### config.mk
export PLATFORM = asap7
export DESIGN_NAME = pc_ir_stage
export DESIGN_NICKNAME = d
export VERILOG_FILES = /design/src/rtl/pc_ir_stage.sv
export SDC_FILE = /design/constraint.sdc
export NUM_CORES = 1
export LEC_CHECK = 0
export BUFFER_PORTS_ARGS = -buffer_cell BUFx2_ASAP7_75t_R
export CAP_MARGIN = 10
export CORE_AREA = 1 1 14.6 14.8
export CORNER = BC
export CTS_CLUSTER_SIZE = 16
export DETAILED_ROUTE_END_ITERATION = 8
export DIE_AREA = 0 0 15.6 15.8
export PLACE_DENSITY = 0.8
export SETUP_SLACK_MARGIN = 15.0
export SYNTH_ARGS = -nofsm -noshare
export SYNTH_HDL_FRONTEND = slang
export SYNTH_SLANG_ARGS = --single-unit
### constraint.sdc
# times in ps, capacitances in fF
create_clock -name clk -period 296 [get_ports clk]
set_clock_uncertainty 10 [all_clocks]
set_input_delay 44.4 -clock clk [delete_from_list [all_inputs] [get_ports clk]]
set_output_delay 44.4 -clock clk [all_outputs]
set_load 1 [all_outputs]
### src/rtl/pc_ir_stage.sv
// Fetch-side register stage of the multi-cycle MIPS32 datapath: PC, IR and MDR,
// local branch-condition evaluation, sticky PC misalignment flag and halt latch.
module pc_ir_stage #(
    parameter logic [31:0] RESET_PC = 32'h0000_0000,
    parameter bit          HALT_EN  = 1'b1
) (
    input  logic        clk,
    input  logic        rst,
    input  logic        PCWr,
    input  logic        PCWrCond,
    input  logic [1:0]  PCSrc,
    input  logic        IRWr,
    input  logic [31:0] alu_result,
    input  logic [31:0] alu_out,
    input  logic        zero,
    input  logic        alu_neg,
    input  logic [31:0] mem_rdata,
    output logic [31:0] pc,
    output logic [31:0] instr,
    output logic [5:0]  opcode,
    output logic [5:0]  func,
    output logic [4:0]  rs,
    output logic [4:0]  rt,
    output logic [4:0]  rd,
    output logic [4:0]  shamt,
    output logic [31:0] imm_sext,
    output logic [31:0] mdr,
    output logic        halted,
    output logic        misalign
);

    localparam logic [5:0] OP_BEQ  = 6'b000100;
    localparam logic [5:0] OP_BNE  = 6'b000101;
    localparam logic [5:0] OP_BLEZ = 6'b000110;
    localparam logic [5:0] OP_BGTZ = 6'b000111;
    localparam logic [5:0] OP_HALT = 6'b111111;

    logic        taken;
    logic        pc_we;
    logic [31:0] pc_next;

    assign opcode   = instr[31:26];
    assign rs       = instr[25:21];
    assign rt       = instr[20:16];
    assign rd       = instr[15:11];
    assign shamt    = instr[10:6];
    assign func     = instr[5:0];
    assign imm_sext = {{16{instr[15]}}, instr[15:0]};

    always_comb begin
        taken = 1'b0;
        case (opcode)
            OP_BEQ:  taken = zero;
            OP_BNE:  taken = !zero;
            OP_BGTZ: taken = !zero && !alu_neg;
            OP_BLEZ: taken = zero || alu_neg;
            default: taken = 1'b0;
        endcase
    end

    // pc already holds PC+4 when a jump executes, so its top nibble is the right one
    always_comb begin
        pc_next = '0;
        case (PCSrc)
            2'b00:   pc_next = alu_result;
            2'b01:   pc_next = alu_out;
            2'b10:   pc_next = {pc[31:28], instr[25:0], 2'b00};
            default: pc_next = '0;
        endcase
    end

    assign pc_we = !halted && (PCSrc != 2'b11) && (PCWr || (PCWrCond && taken));

    always_ff @(posedge clk or posedge rst) begin
        if (rst) begin
            pc       <= RESET_PC;
            instr    <= '0;
            mdr      <= '0;
            halted   <= 1'b0;
            misalign <= 1'b0;
        end else begin
            mdr <= mem_rdata;
            if (IRWr && !halted)
                instr <= mem_rdata;
            if (pc_we)
                pc <= {pc_next[31:2], 2'b00};
            if (pc_we && (pc_next[1:0] != 2'b00))
                misalign <= 1'b1;
            if (HALT_EN && (opcode == OP_HALT))
                halted <= 1'b1;
        end
    end

endmodule

* Word level (Yosys, flattened, before mapping) *
Cells that the tools add are included.

operators by class
  reductions and logical operators = 14
  muxes and demuxes = 2
  shift-type cells = 0
  $mul = 0
  divide/modulo/power cells = 0
  add/subtract/negate cells = 0
  equal/unequal tests = 8
  bitwise operators = 1
  magnitude comparators = 0

operators with widths
  kind                count
  $pmux 32 s3         1
  $eq 6x3->1 const B  4
  $eq 6x6->1 const B  1
  $logic_and 1x1->1   6
  $pmux 1 s4          1
  $logic_not 1->1     3
  $eq 2x1->1 const B  1
  $eq 2x2->1 const B  1
  $logic_not 2->1     1
  $logic_or 1x1->1    2
  $ne 2x2->1 const B  1
  $reduce_and 2->1    1
  $reduce_bool 2->1   1
  $not 1->1           1

word-level totals
  logic and storage cells = 31
  memories = 0
  input bits = 105
  bits in read-only memories = 0
  bits in registers = 96
  RAM bits = 0
  output and inout bits = 162
  bits in latches = 0

* Longest topological paths before layout *
Gate-level depths: netlist (run 1).

  depth in word-level cells = 7
  mapped depth = 7
  depth with buffers taken out = 5

* Worst setup path after synthesis (run 1) *
No wires, ideal clock.

  path kind = reg-to-reg
  from = register instr[27]
  to = register pc[21]
  clock period less this slack = 182.7 ps
  slack = 113.3 ps
  path buffers = 1
  setup time = 14.6 ps
  data arrival time = 158.1 ps
  required time = 271.4 ps
  cell stages (with the launch flop) = 7
  cells stage by stage = DFFASRHQNx1 INVx3 AO21x2 XNOR2x1 AND3x4 BUFx6f OA22x2

between the ends
  word-level cells in the longest chain between the ends = 5
  elaborated cells between the ends (all ways) = 8
  classes of those cells = eq/ne: 4; mux: 1; reduce/logical: 3

RTL lines
  item                    line  RTL
  from (decl)             19    output logic [31:0] instr,
  from (signal assigned)  84    instr <= mem_rdata;
  $eq 6x3->1              52    case (opcode)
  $pmux 1 s4 *            52
  $logic_and 1x1->1 *     72    assign pc_we = !halted && (PCSrc != 2'b11) && (PCWr || (PCWrCond && taken));
  $logic_or 1x1->1 *      72
  $logic_and 1x1->1 *     72
  to (signal assigned)    86    pc <= {pc_next[31:2], 2'b00};
  to (decl)               18    output logic [31:0] pc,

Mark *: on every way between the ends. The rest lies on a longest branch, timed or not.
A chain may end at the register's enable or synchronous reset.

* Worst setup path after layout (run 1) *
  from = register instr[15]
  to = output imm_sext[27]

RTL lines
  item       line  RTL
  to (decl)  26    output logic [31:0] imm_sext,

No word-level cell between the ends.

==> results.toml, run 1 <==
[yosys]
synth_area_per_cell_um2 = 0.1385
netlist.area_leader.share = 0.5014
ys_seq_area_frac = 0.5014
syn_inst = 524
netlist_area_um2 = 72.58
synth_area_leaders = "DFFASRHQNx1 50%, BUFx2 8.3%, AO21x1 6.9%"
ys_ff_latch = 96
yosys_warnings = 1
yosys.area.top_type = "DFFASRHQNx1"
synthDistinctLibCells = 30

[run_status]
status = "finished, final reports clean"

[clock_tree]
cts_setup_buffers = 0
insertion_delay_ps = 50
ctsResizeCount = 0
cts_buffers = 9
cts_hold_buf = 66
path_clk_slew_ps = 23
cts_sinks = 96
cts_buffer_depth = 2
cts_tree = "built"
htreeDepth = 3
ctsRootBufferMaster = "BUFx4"

[global_route]
grt-ovfl-total = 0
grt_pass1_vias = 5727
grt_max_degree = 58
grt_pass1_wl_um = 2880
grtUsageTotal = 0.09295

[hold_path]
hold_class = "input pin to async pin"

[routing]
wl_per_cell_um = 1.945
ant_nets = 0
dr.pass1.iters = 4
drt_iter0_drc = 118
wl_m2_um = 629
dr_wl_m3_um = 826
vias_per_cell = 6.094
wl_m4_um = 310
num_vias = 5978
drt_wl_total_um = 1908
remaining_drc_errors = 0

[layout]
fin_util = 0.5429
layout-drive-gt1-share = 0.5176
layout_commonest_cell = "BUFx2"
multiInputGateArea_um2 = 24.36
final_area_um2 = 99.35
most-common-layout-cells = "330 x BUFx2, 96 x INVx1, 96 x DFFASRHQNx1, 96 x TIEHIx1, 57 x AO21x1"
nNetsFinal = 981
fillers = 967
regArea_um2 = 36.39
area_delta_synth_final_pct = 36.88
antenna_cells = 0

[placement]
port_buffers = 264
gp_congestion = 0.5662
dpl_cell_area_um2 = 92.58
pre_cts_slack_ps = 68.22
dp_hpwl_um = 1439

[floorplan]
initial_core_util = 0.3967
ios = 267
chipWidth_um = 15.60
core_area_um2 = 183.0
rows = 50
fp.dieH_um = 15.80
die-area_um2 = 246.5

[timing]
fin_crit_ps = 222.1
period_share = 0.7502
hold_ws_ps = 4.848
finalHoldViolations = 0
drv_slew = 0
worst_pin_slew_ps = 141.7
fin_ws_ps = 73.93
setup_viol = 0
slew-limit-headroom = 0.5573
setup_tns_ps = 0
timing.fmax_ghz = 4.503
rsz0062_at_grt = "no"

[worst_setup_path]
critPathRequiredTime_ps = 242
end_kind = "output port"
crit_arrival_ps = 168
startpoint_type = "register"
cp_max_fo = 20
worstSetupPathType = "register to output port"

[power_and_ir_drop]
power.density_mw_per_mm2 = 9878
power_leakage_nw = 48.63
peakVddDrop_v = 0.003087

[run]
maxCapViolCount = 0
==> registers in the layout (all words and copies together), names as in the netlist <==
| name | count |
|---|---|
| halted | 1 |
| instr | 32 |
| mdr | 32 |
| misalign | 1 |
| pc | 30 |
==> per-layer routing <==
metal / track usage / part of all wire
M2: 0.1886 / 0.33
M6: 0 / 0
M7: 0 / 0
M5: 0.04486 / 0.074
M3: 0.1729 / 0.43
M4: 0.05565 / 0.16
==> final timing paths <==
path | start | to | slack (ps) | cells after the start
worst max-delay path | instr[15]$_DFFE_PP0P_ | imm_sext[27] | 74 | 2
worst min register to register | pc[27]$_DFFE_PP0P_ | pc[27]$_DFFE_PP0P_ | 34 | 1
min in group clk | mem_rdata[30] | mdr[30]$_DFF_PP0_ | 5 | 3
worst max register to register | halted$_DFFE_PP0P_ | pc[13]$_DFFE_PP0P_ | 83 | 3
worst min-delay path | rst | mdr[28]$_DFF_PP0_ | 5 | 3
max in group asynchronous | rst | pc[20]$_DFFE_PP0P_ | 181 | 4
==> report_power, final <==
part	leakage (nW)	internal, W	switching, W
logic	35.7	0.000137	0.000112
clock network	1.38	0.000112	0.000185
registers	11.5	0.000420	0.0000150
total	48.6	0.000669	0.000312
==> critical path: stages (launching register included) <==
cell,delay (ps)
DFFASRHQNx1,48
INVx1,42
BUFx2,25
==> layout make-up <==
type                            instances  area share
Tap cell                              100     0.02935
Inverter                              100     0.04505
Clock buffer                           10     0.01159
Sequential cell                        96      0.3663
Multi-Input combinational cell        232      0.2452
Tie cell                               98     0.04315
Timing Repair Buffer                  339      0.2512
Clock inverter                          6    0.008072
==> metrics by stage <==
stage | instances | power [W]
after floorplan | 620 | 0.0005978
after global placement | 899 | 0.0006749
after detailed placement | 899 | 0.0006774
after CTS | 981 | 0.0009860
after global routing | 981 | 0.001013
final | 981 | 0.0009814
==> Yosys cell counts (all sizes together) <==
master and instances:
NOR2 5, AOI22 1, AO22 25, NAND3 1
NAND2 35, OA21 34, AO211 1, DFFASRHQN 96
AND3 3, INV 100, AO21 59, BUF 94
OR3 3, XNOR2 1, AO32 4, AND5 1
TIEHI 1, OR4 1, TIELO 1, AND2 32
AOI221 1, OA22 25
==> kinds of logic after synthesis <==
logic type	synth area share
compound gates	0.2292
xor+xnor	0.002411
buf+inv	0.1625
flops	0.5014
other cells	0.001205
simple gates	0.1033
Power figures use the tool's default switching activity.
==> run 2, diff against run 1 <==
--- a/config.mk
+++ b/config.mk
@@ -5,13 +5,14 @@
 export SDC_FILE = /design/constraint.sdc
 export NUM_CORES = 1
 export LEC_CHECK = 0
+export ABC_AREA = 1
 export BUFFER_PORTS_ARGS = -buffer_cell BUFx2_ASAP7_75t_R
 export CAP_MARGIN = 10
-export CORE_AREA = 1 1 14.6 14.8
+export CORE_AREA = 1 1 14.4 14.6
 export CORNER = BC
 export CTS_CLUSTER_SIZE = 16
 export DETAILED_ROUTE_END_ITERATION = 8
-export DIE_AREA = 0 0 15.6 15.8
+export DIE_AREA = 0 0 15.4 15.6
 export PLACE_DENSITY = 0.8
 export SETUP_SLACK_MARGIN = 15.0
 export SYNTH_ARGS = -nofsm -noshare
==> constraint.sdc (replaced) <==
# times in ps, capacitances in fF
create_clock -name clk -period 210 [get_ports clk]
set_clock_uncertainty 10 [all_clocks]
set_input_delay 31.5 -clock clk [delete_from_list [all_inputs] [get_ports clk]]
set_output_delay 31.5 -clock clk [all_outputs]
set_load 1 [all_outputs]
==> run 2 against run 1 <==
  * Area after synthesis is 3.1% lower
  * Total power increased by 47%
  * Via count is 5.9% higher
  * Count of clock-buffer cells in the layout increased by 1
  * Clock power rose by 38%
  * Critical path depth rose by 7
  * Register-to-register slack worse by 68 ps
  * Sequential share of layout area fell by 3.8 points
  * Final area increased by 12%
  * Cell count up 13%
  * Non-clock buffer count up 144
  * First-iteration DRC count up 1.7%
  * Critical path type is now register to register
  * Largest cell class is now non-clock buffers
==> results.toml, run 2 <==
[hold_path]
hp-start = "alu_out[30]"
hold_class = "input pin to register"
min_to = "pc[30]$_DFFE_PP0P_"
whs_path_depth = 4

[yosys]
yosys.area.top_type = "DFFASRHQNx1"
synth_area_leaders = "DFFASRHQNx1 52%, BUFx2 8.7%, INVx1 6.3%"
synth_comb_area_leader = "compound AO/OA/AOI/OAI gates"
netlist.area_leader.share = 0.5173
synth_top_flop_cell = "DFFASRHQNx1"
synth_compound_area_frac = 0.2035
synth_area_per_cell_um2 = 0.1393
ys_ff_latch = 96
ys_async_sr_fraction = 1.000
synthDistinctLibCells = 20
yosys_warnings = 1
yosys.cell_count.top_type = "INVx1"
synth_adder_area_share = 0
syn_inst = 505
synth_xor_area_frac = 0
synth-simple-area-share = 0.1161
synth_common_cells = "101 x INVx1, 96 x DFFASRHQNx1, 84 x BUFx2, 40 x NOR2x1, 35 x NAND2x1"
ys_seq_area_frac = 0.5173
netlist_area_um2 = 70.35

[power_and_ir_drop]
power.density_mw_per_mm2 = 13020
peakVddDrop_v = 0.004091
power_leakage_nw = 58.40

[routing]
drt_iter0_drc = 120
vias_per_cell = 5.705
num_vias = 6333
ant_nets = 0
wl_per_cell_um = 1.881
remaining_drc_errors = 0
dr.pass1.iters = 3
drt_wl_total_um = 2088

[placement]
gp_congestion = 0.5668
dp_hpwl_um = 1402
port_buffers = 264

[layout]
nNetsFinal = 1111
fillers = 907
layout_commonest_cell = "BUFx2"
regArea_um2 = 36.39
antenna_cells = 0
area_delta_synth_final_pct = 57.49
most-common-layout-cells = "443 x BUFx2, 99 x INVx1, 96 x DFFASRHQNx1, 96 x TIEHIx1, 40 x NOR2x1"
layout-drive-gt1-share = 0.5178
multiInputGateArea_um2 = 23.01
top_regs = "instr x32, mdr x32, pc x30"

[global_route]
grt_pass1_wl_um = 3092
grt_pass1_vias = 6235
grtUsageTotal = 0.1012
grt-ovfl-total = 0
grt_max_degree = 34

[worst_setup_path]
rrSetupSlack_ps = 14
cp_top_family = "flip-flops"
r2r_end = "pc[14]$_DFFE_PP0P_"
critPathRequiredTime_ps = 235
worst_path_largest_cell_delay_ps = 53
cp_max_fo = 12
r2r_start = "instr[27]$_DFFE_PP0P_"
end_kind = "register"
slowest_stage = "DFFASRHQNx1"
cp.buffers_inverters = 3
startpoint_type = "register"
worstSetupPathType = "register to register"
r2r_cells = 9
crit_chain = "INVx2 > AOI21x1 > NAND2x1 > AOI21x1 > OAI21x1 > BUFx6f > BUFx12f > NAND2x1 > OAI21x1"
crit_arrival_ps = 221

[timing]
period_share = 0.9316
slew-limit-headroom = 0.7133
setup_viol = 0
setup_tns_ps = 0
finalHoldViolations = 0
timing.fmax_ghz = 5.112
fin_crit_ps = 195.6
worst_pin_slew_ps = 91.74
rsz0062_at_grt = "yes"
drv_slew = 0
hold_ws_ps = 3.487

[floorplan]
core_area_um2 = 180.1
die-area_um2 = 240.2
ios = 267
initial_core_util = 0.3907
chipWidth_um = 15.40
rows = 50
fp.dieH_um = 15.60

[clock_tree]
cts_tree = "built"
insertion_delay_ps = 50
ctsRootBufferMaster = "BUFx4"
path_clk_slew_ps = 23
cts_sinks = 96
cts_buffers = 9
htreeDepth = 3
cts_buffer_depth = 2

[run_status]
status = "finished, final reports clean"

[run]
maxCapViolCount = 0
-- run 2: changes by cell type after synthesis, sizes merged, moves of 24 or more --
cell,change
NOR2,+35
OAI21,+34
AOI21,+24
OA22,-25
AND2,-24
AO21,-25
OA21,-32
-- run 2: timing repair --
item,CTS,global route
endpoints found under the hold margin,113,0
hold buffers,179,0
setup buffers,2,17
endpoints found under the setup margin,49,50
pin swaps,0,21
gates resized for setup,1,21
cloned,0,5
-- run 2: cells by family after synthesis --
| family | Yosys count |
|---|---|
| flip-flops | 96 |
| AO/OA/AOI/OAI | 124 |
| AND/OR/NAND/NOR | 89 |
| buffers and inverters | 194 |
| other | 2 |
-- run 2: worst min-delay path, cell delays in order --
cell and delay [ps]:
BUFx2 10, AO22x1 15, NAND3x1 13, NAND2x1 6
-- run 2: routing by layer --
layer  routed length, µm  vias to the layer above  track usage
M1                     -                     2392            -
M2                   660                     3299       0.1844
M3                  1028                      440       0.2109
M4                   195                      202      0.04315
M5                   204                        0      0.05936
M6                     0                        0            0
M7                     0                        -            0
-- run 2: worst max-delay path by stage --
stage	cells after the start	start	endpoint	slack, ps
2_1_floorplan	9	instr[27]$_DFFE_PP0P_	pc[10]$_DFFE_PP0P_	23
3_3_place_gp	8	instr[27]$_DFFE_PP0P_	pc[17]$_DFFE_PP0P_	13
3_5_place_dp	8	instr[27]$_DFFE_PP0P_	pc[17]$_DFFE_PP0P_	12
4_1_cts	7	instr[26]$_DFFE_PP0P_	pc[17]$_DFFE_PP0P_	16
5_1_grt	9	instr[27]$_DFFE_PP0P_	pc[24]$_DFFE_PP0P_	9
6_report	9	instr[27]$_DFFE_PP0P_	pc[14]$_DFFE_PP0P_	14
-- run 2: metrics by stage --
step	worst slack [ps]	total power (W)	cell area (µm²)	cells	utilization
global route	8.964	0.001488	110.8	1110	0.6153
floorplan	22.98	0.0008248	74.56	601	-
global placement	13.27	0.0009510	92.09	892	0.5114
detailed placement	12.27	0.0009540	92.09	892	0.5114
finish	14.36	0.001443	110.8	1110	0.6153
CTS	15.84	0.001433	107.0	1088	0.5942
-- run 2: report_power, final --
part,switching (W),internal [W]
Clock,0.000242,0.000168
Combinational,0.000207,0.000225
Sequential,0.0000212,0.000578
Total,0.000471,0.000971
-- run 2: layout make-up --
type	instances	area share
Multi-Input combinational cell	213	0.2077
Inverter	105	0.04237
Clock inverter	4	0.003027
Timing Repair Buffer	483	0.3415
Tie cell	98	0.03869
Sequential cell	96	0.3285
Clock buffer	11	0.01198
Tap cell	100	0.02632
==> run 3, diff against run 2 <==
--- a/config.mk
+++ b/config.mk
@@ -13,7 +13,7 @@
 export CTS_CLUSTER_SIZE = 16
 export DETAILED_ROUTE_END_ITERATION = 8
 export DIE_AREA = 0 0 15.4 15.6
-export PLACE_DENSITY = 0.8
+export PLACE_DENSITY = 0.75
 export SETUP_SLACK_MARGIN = 15.0
 export SYNTH_ARGS = -nofsm -noshare
 export SYNTH_HDL_FRONTEND = slang
==> run 3 against run 2 <==
  * Critical path depth did not move
  * Total power down 2.6%
  * Final area shrank 1.5%
  * Count of clock-buffer cells in the layout decreased by 2
  * First-iteration DRC count up 31%
  * Largest power group unchanged
  * Clock power shrank 9.5%
  * Via count is 0.90% lower
  * Die area unchanged
  * Hold slack worse by 1.0 ps
  * Combinational power about the same
  * Critical path type unchanged
==> results.toml, run 3 (same netlist as run 2, synthesis figures left out) <==
[layout]
fillers = 926
top_regs = "instr x32, mdr x32, pc x30"
most-common-layout-cells = "445 x BUFx2, 99 x INVx1, 96 x DFFASRHQNx1, 96 x TIEHIx1, 40 x NOR2x1"
fin_util = 0.6058
nNetsFinal = 1102
antenna_cells = 0
layout-drive-gt1-share = 0.5185
area_delta_synth_final_pct = 55.07
layout_commonest_cell = "BUFx2"

[timing]
fin_crit_ps = 197.5
slew-limit-headroom = 0.7101
finalHoldViolations = 0
setup_viol = 0
worst_pin_slew_ps = 92.77
period_share = 0.9404
drv_slew = 0
setup_tns_ps = 0
timing.fmax_ghz = 5.063
rsz0062_at_grt = "yes"

[clock_tree]
cts_sinks = 96
path_clk_slew_ps = 24
htreeDepth = 3
insertion_delay_ps = 50
ctsRootBufferMaster = "BUFx4"
cts_buffers = 9
cts_tree = "built"
cts_buffer_depth = 2

[global_route]
grt_pass1_vias = 6029
grt_pass1_wl_um = 2969
grtUsageTotal = 0.09658
grt_max_degree = 41
grt-ovfl-total = 0

[worst_setup_path]
cp.buffers_inverters = 3
worst_path_largest_cell_delay_ps = 49
slowest_stage = "DFFASRHQNx1"
critPathRequiredTime_ps = 238
end_kind = "register"
crit_chain = "INVx2 > NOR2x1 > NAND2x1 > AOI21x1 > OAI21x1 > BUFx3 > BUFx6f > OAI21x1 > NAND2x1"
startpoint_type = "register"
cp_top_family = "buffers and inverters"
worstSetupPathType = "register to register"
crit_arrival_ps = 225
cp_max_fo = 8

[routing]
dr_wl_m3_um = 940
ant_nets = 0
drt_iter0_drc = 157
drt_wl_total_um = 1988
top_layer_used = "M5"
wl_m4_um = 208
remaining_drc_errors = 0
num_vias = 6276
dr.pass1.iters = 4
wl_per_cell_um = 1.806
vias_per_cell = 5.700
wl_m2_um = 671

[floorplan]
rows = 50
fp.dieH_um = 15.60
die-area_um2 = 240.2
core_area_um2 = 180.1
initial_core_util = 0.3907
ios = 267
chipWidth_um = 15.40

[hold_path]
hold_class = "input pin to register"

[power_and_ir_drop]
power.density_mw_per_mm2 = 12870
peakVddDrop_v = 0.003892
power_leakage_nw = 54.21

[run]
maxCapViolCount = 0

[placement]
dp_hpwl_um = 1376
port_buffers = 264
gp_congestion = 0.5564

[run_status]
status = "finished, final reports clean"
[run 3: per-stage QoR]
step                cells  power (W)  setup slack, ps  hold WS [ps]  area [µm²]
global placement      892  0.0009532            12.39         23.52       91.85
global route         1101   0.001451            4.572        0.9862       109.1
finish               1101   0.001404            12.51         2.456       109.1
CTS                  1088   0.001397            15.04        0.4460       106.6
floorplan             601  0.0008248            22.98         11.53       74.56
detailed placement    892  0.0009557            10.18         23.56       91.85
[run 3: power breakdown]
part	switching, W	total, W	internal, W
logic	0.000206	0.000433	0.000227
registers	0.0000216	0.000599	0.000578
clock network	0.000249	0.000372	0.000123
[run 3: path summary, 6_finish.rpt]
kind                                       start                   end  slack [ps]  cells after the start
max                        instr[31]$_DFFE_PP0P_    pc[29]$_DFFE_PP0P_          13                      9
min                               alu_result[31]    pc[31]$_DFFE_PP0P_           2                      4
max reg2reg                instr[31]$_DFFE_PP0P_    pc[29]$_DFFE_PP0P_          13                      9
min reg2reg                 misalign$_DFFE_PP0P_  misalign$_DFFE_PP0P_          27                      1
max in group asynchronous                    rst  misalign$_DFFE_PP0P_         112                      5
min in group asynchronous                    rst      mdr[6]$_DFF_PP0_          12                      4
[run 3: final cells by class]
type	instances	area [µm²]	share of cell area
multi-input combinational	213	23.30	0.2136
timing repair buffer	474	36.04	0.3304
sequential	96	36.39	0.3336
tie	98	4.287	0.03929
inverter	105	4.695	0.04304
tap	100	2.916	0.02673
clock buffer	9	0.9185	0.008420
clock inverter	6	0.5395	0.004945
[run 3: repair_timing]
action / 4_1_cts / 5_1_grt
setup buffers: 1 / 7
pin swaps: 0 / 5
setup endpoints to repair: 43 / 45
gates cloned: 0 / 5
hold endpoints to repair: 115 / 1
gates resized for setup: 3 / 28
hold buffers: 180 / 1
[run 3: metal layers]
metal / up-vias / global-route usage
M3: 479 / 0.1934
M6: 0 / 0
M1: 2374 / -
M7: - / 0
M4: 182 / 0.03526
M5: 0 / 0.04902
M2: 3241 / 0.1975
[run 3: worst reg2reg max path: stages (launching register included)]
cell and delay [ps]:
DFFASRHQNx1 49, INVx2 13, NOR2x1 12, NAND2x1 14, AOI21x1 9, OAI21x1 19, BUFx3 21, BUFx6f 18
OAI21x1 10, NAND2x1 11
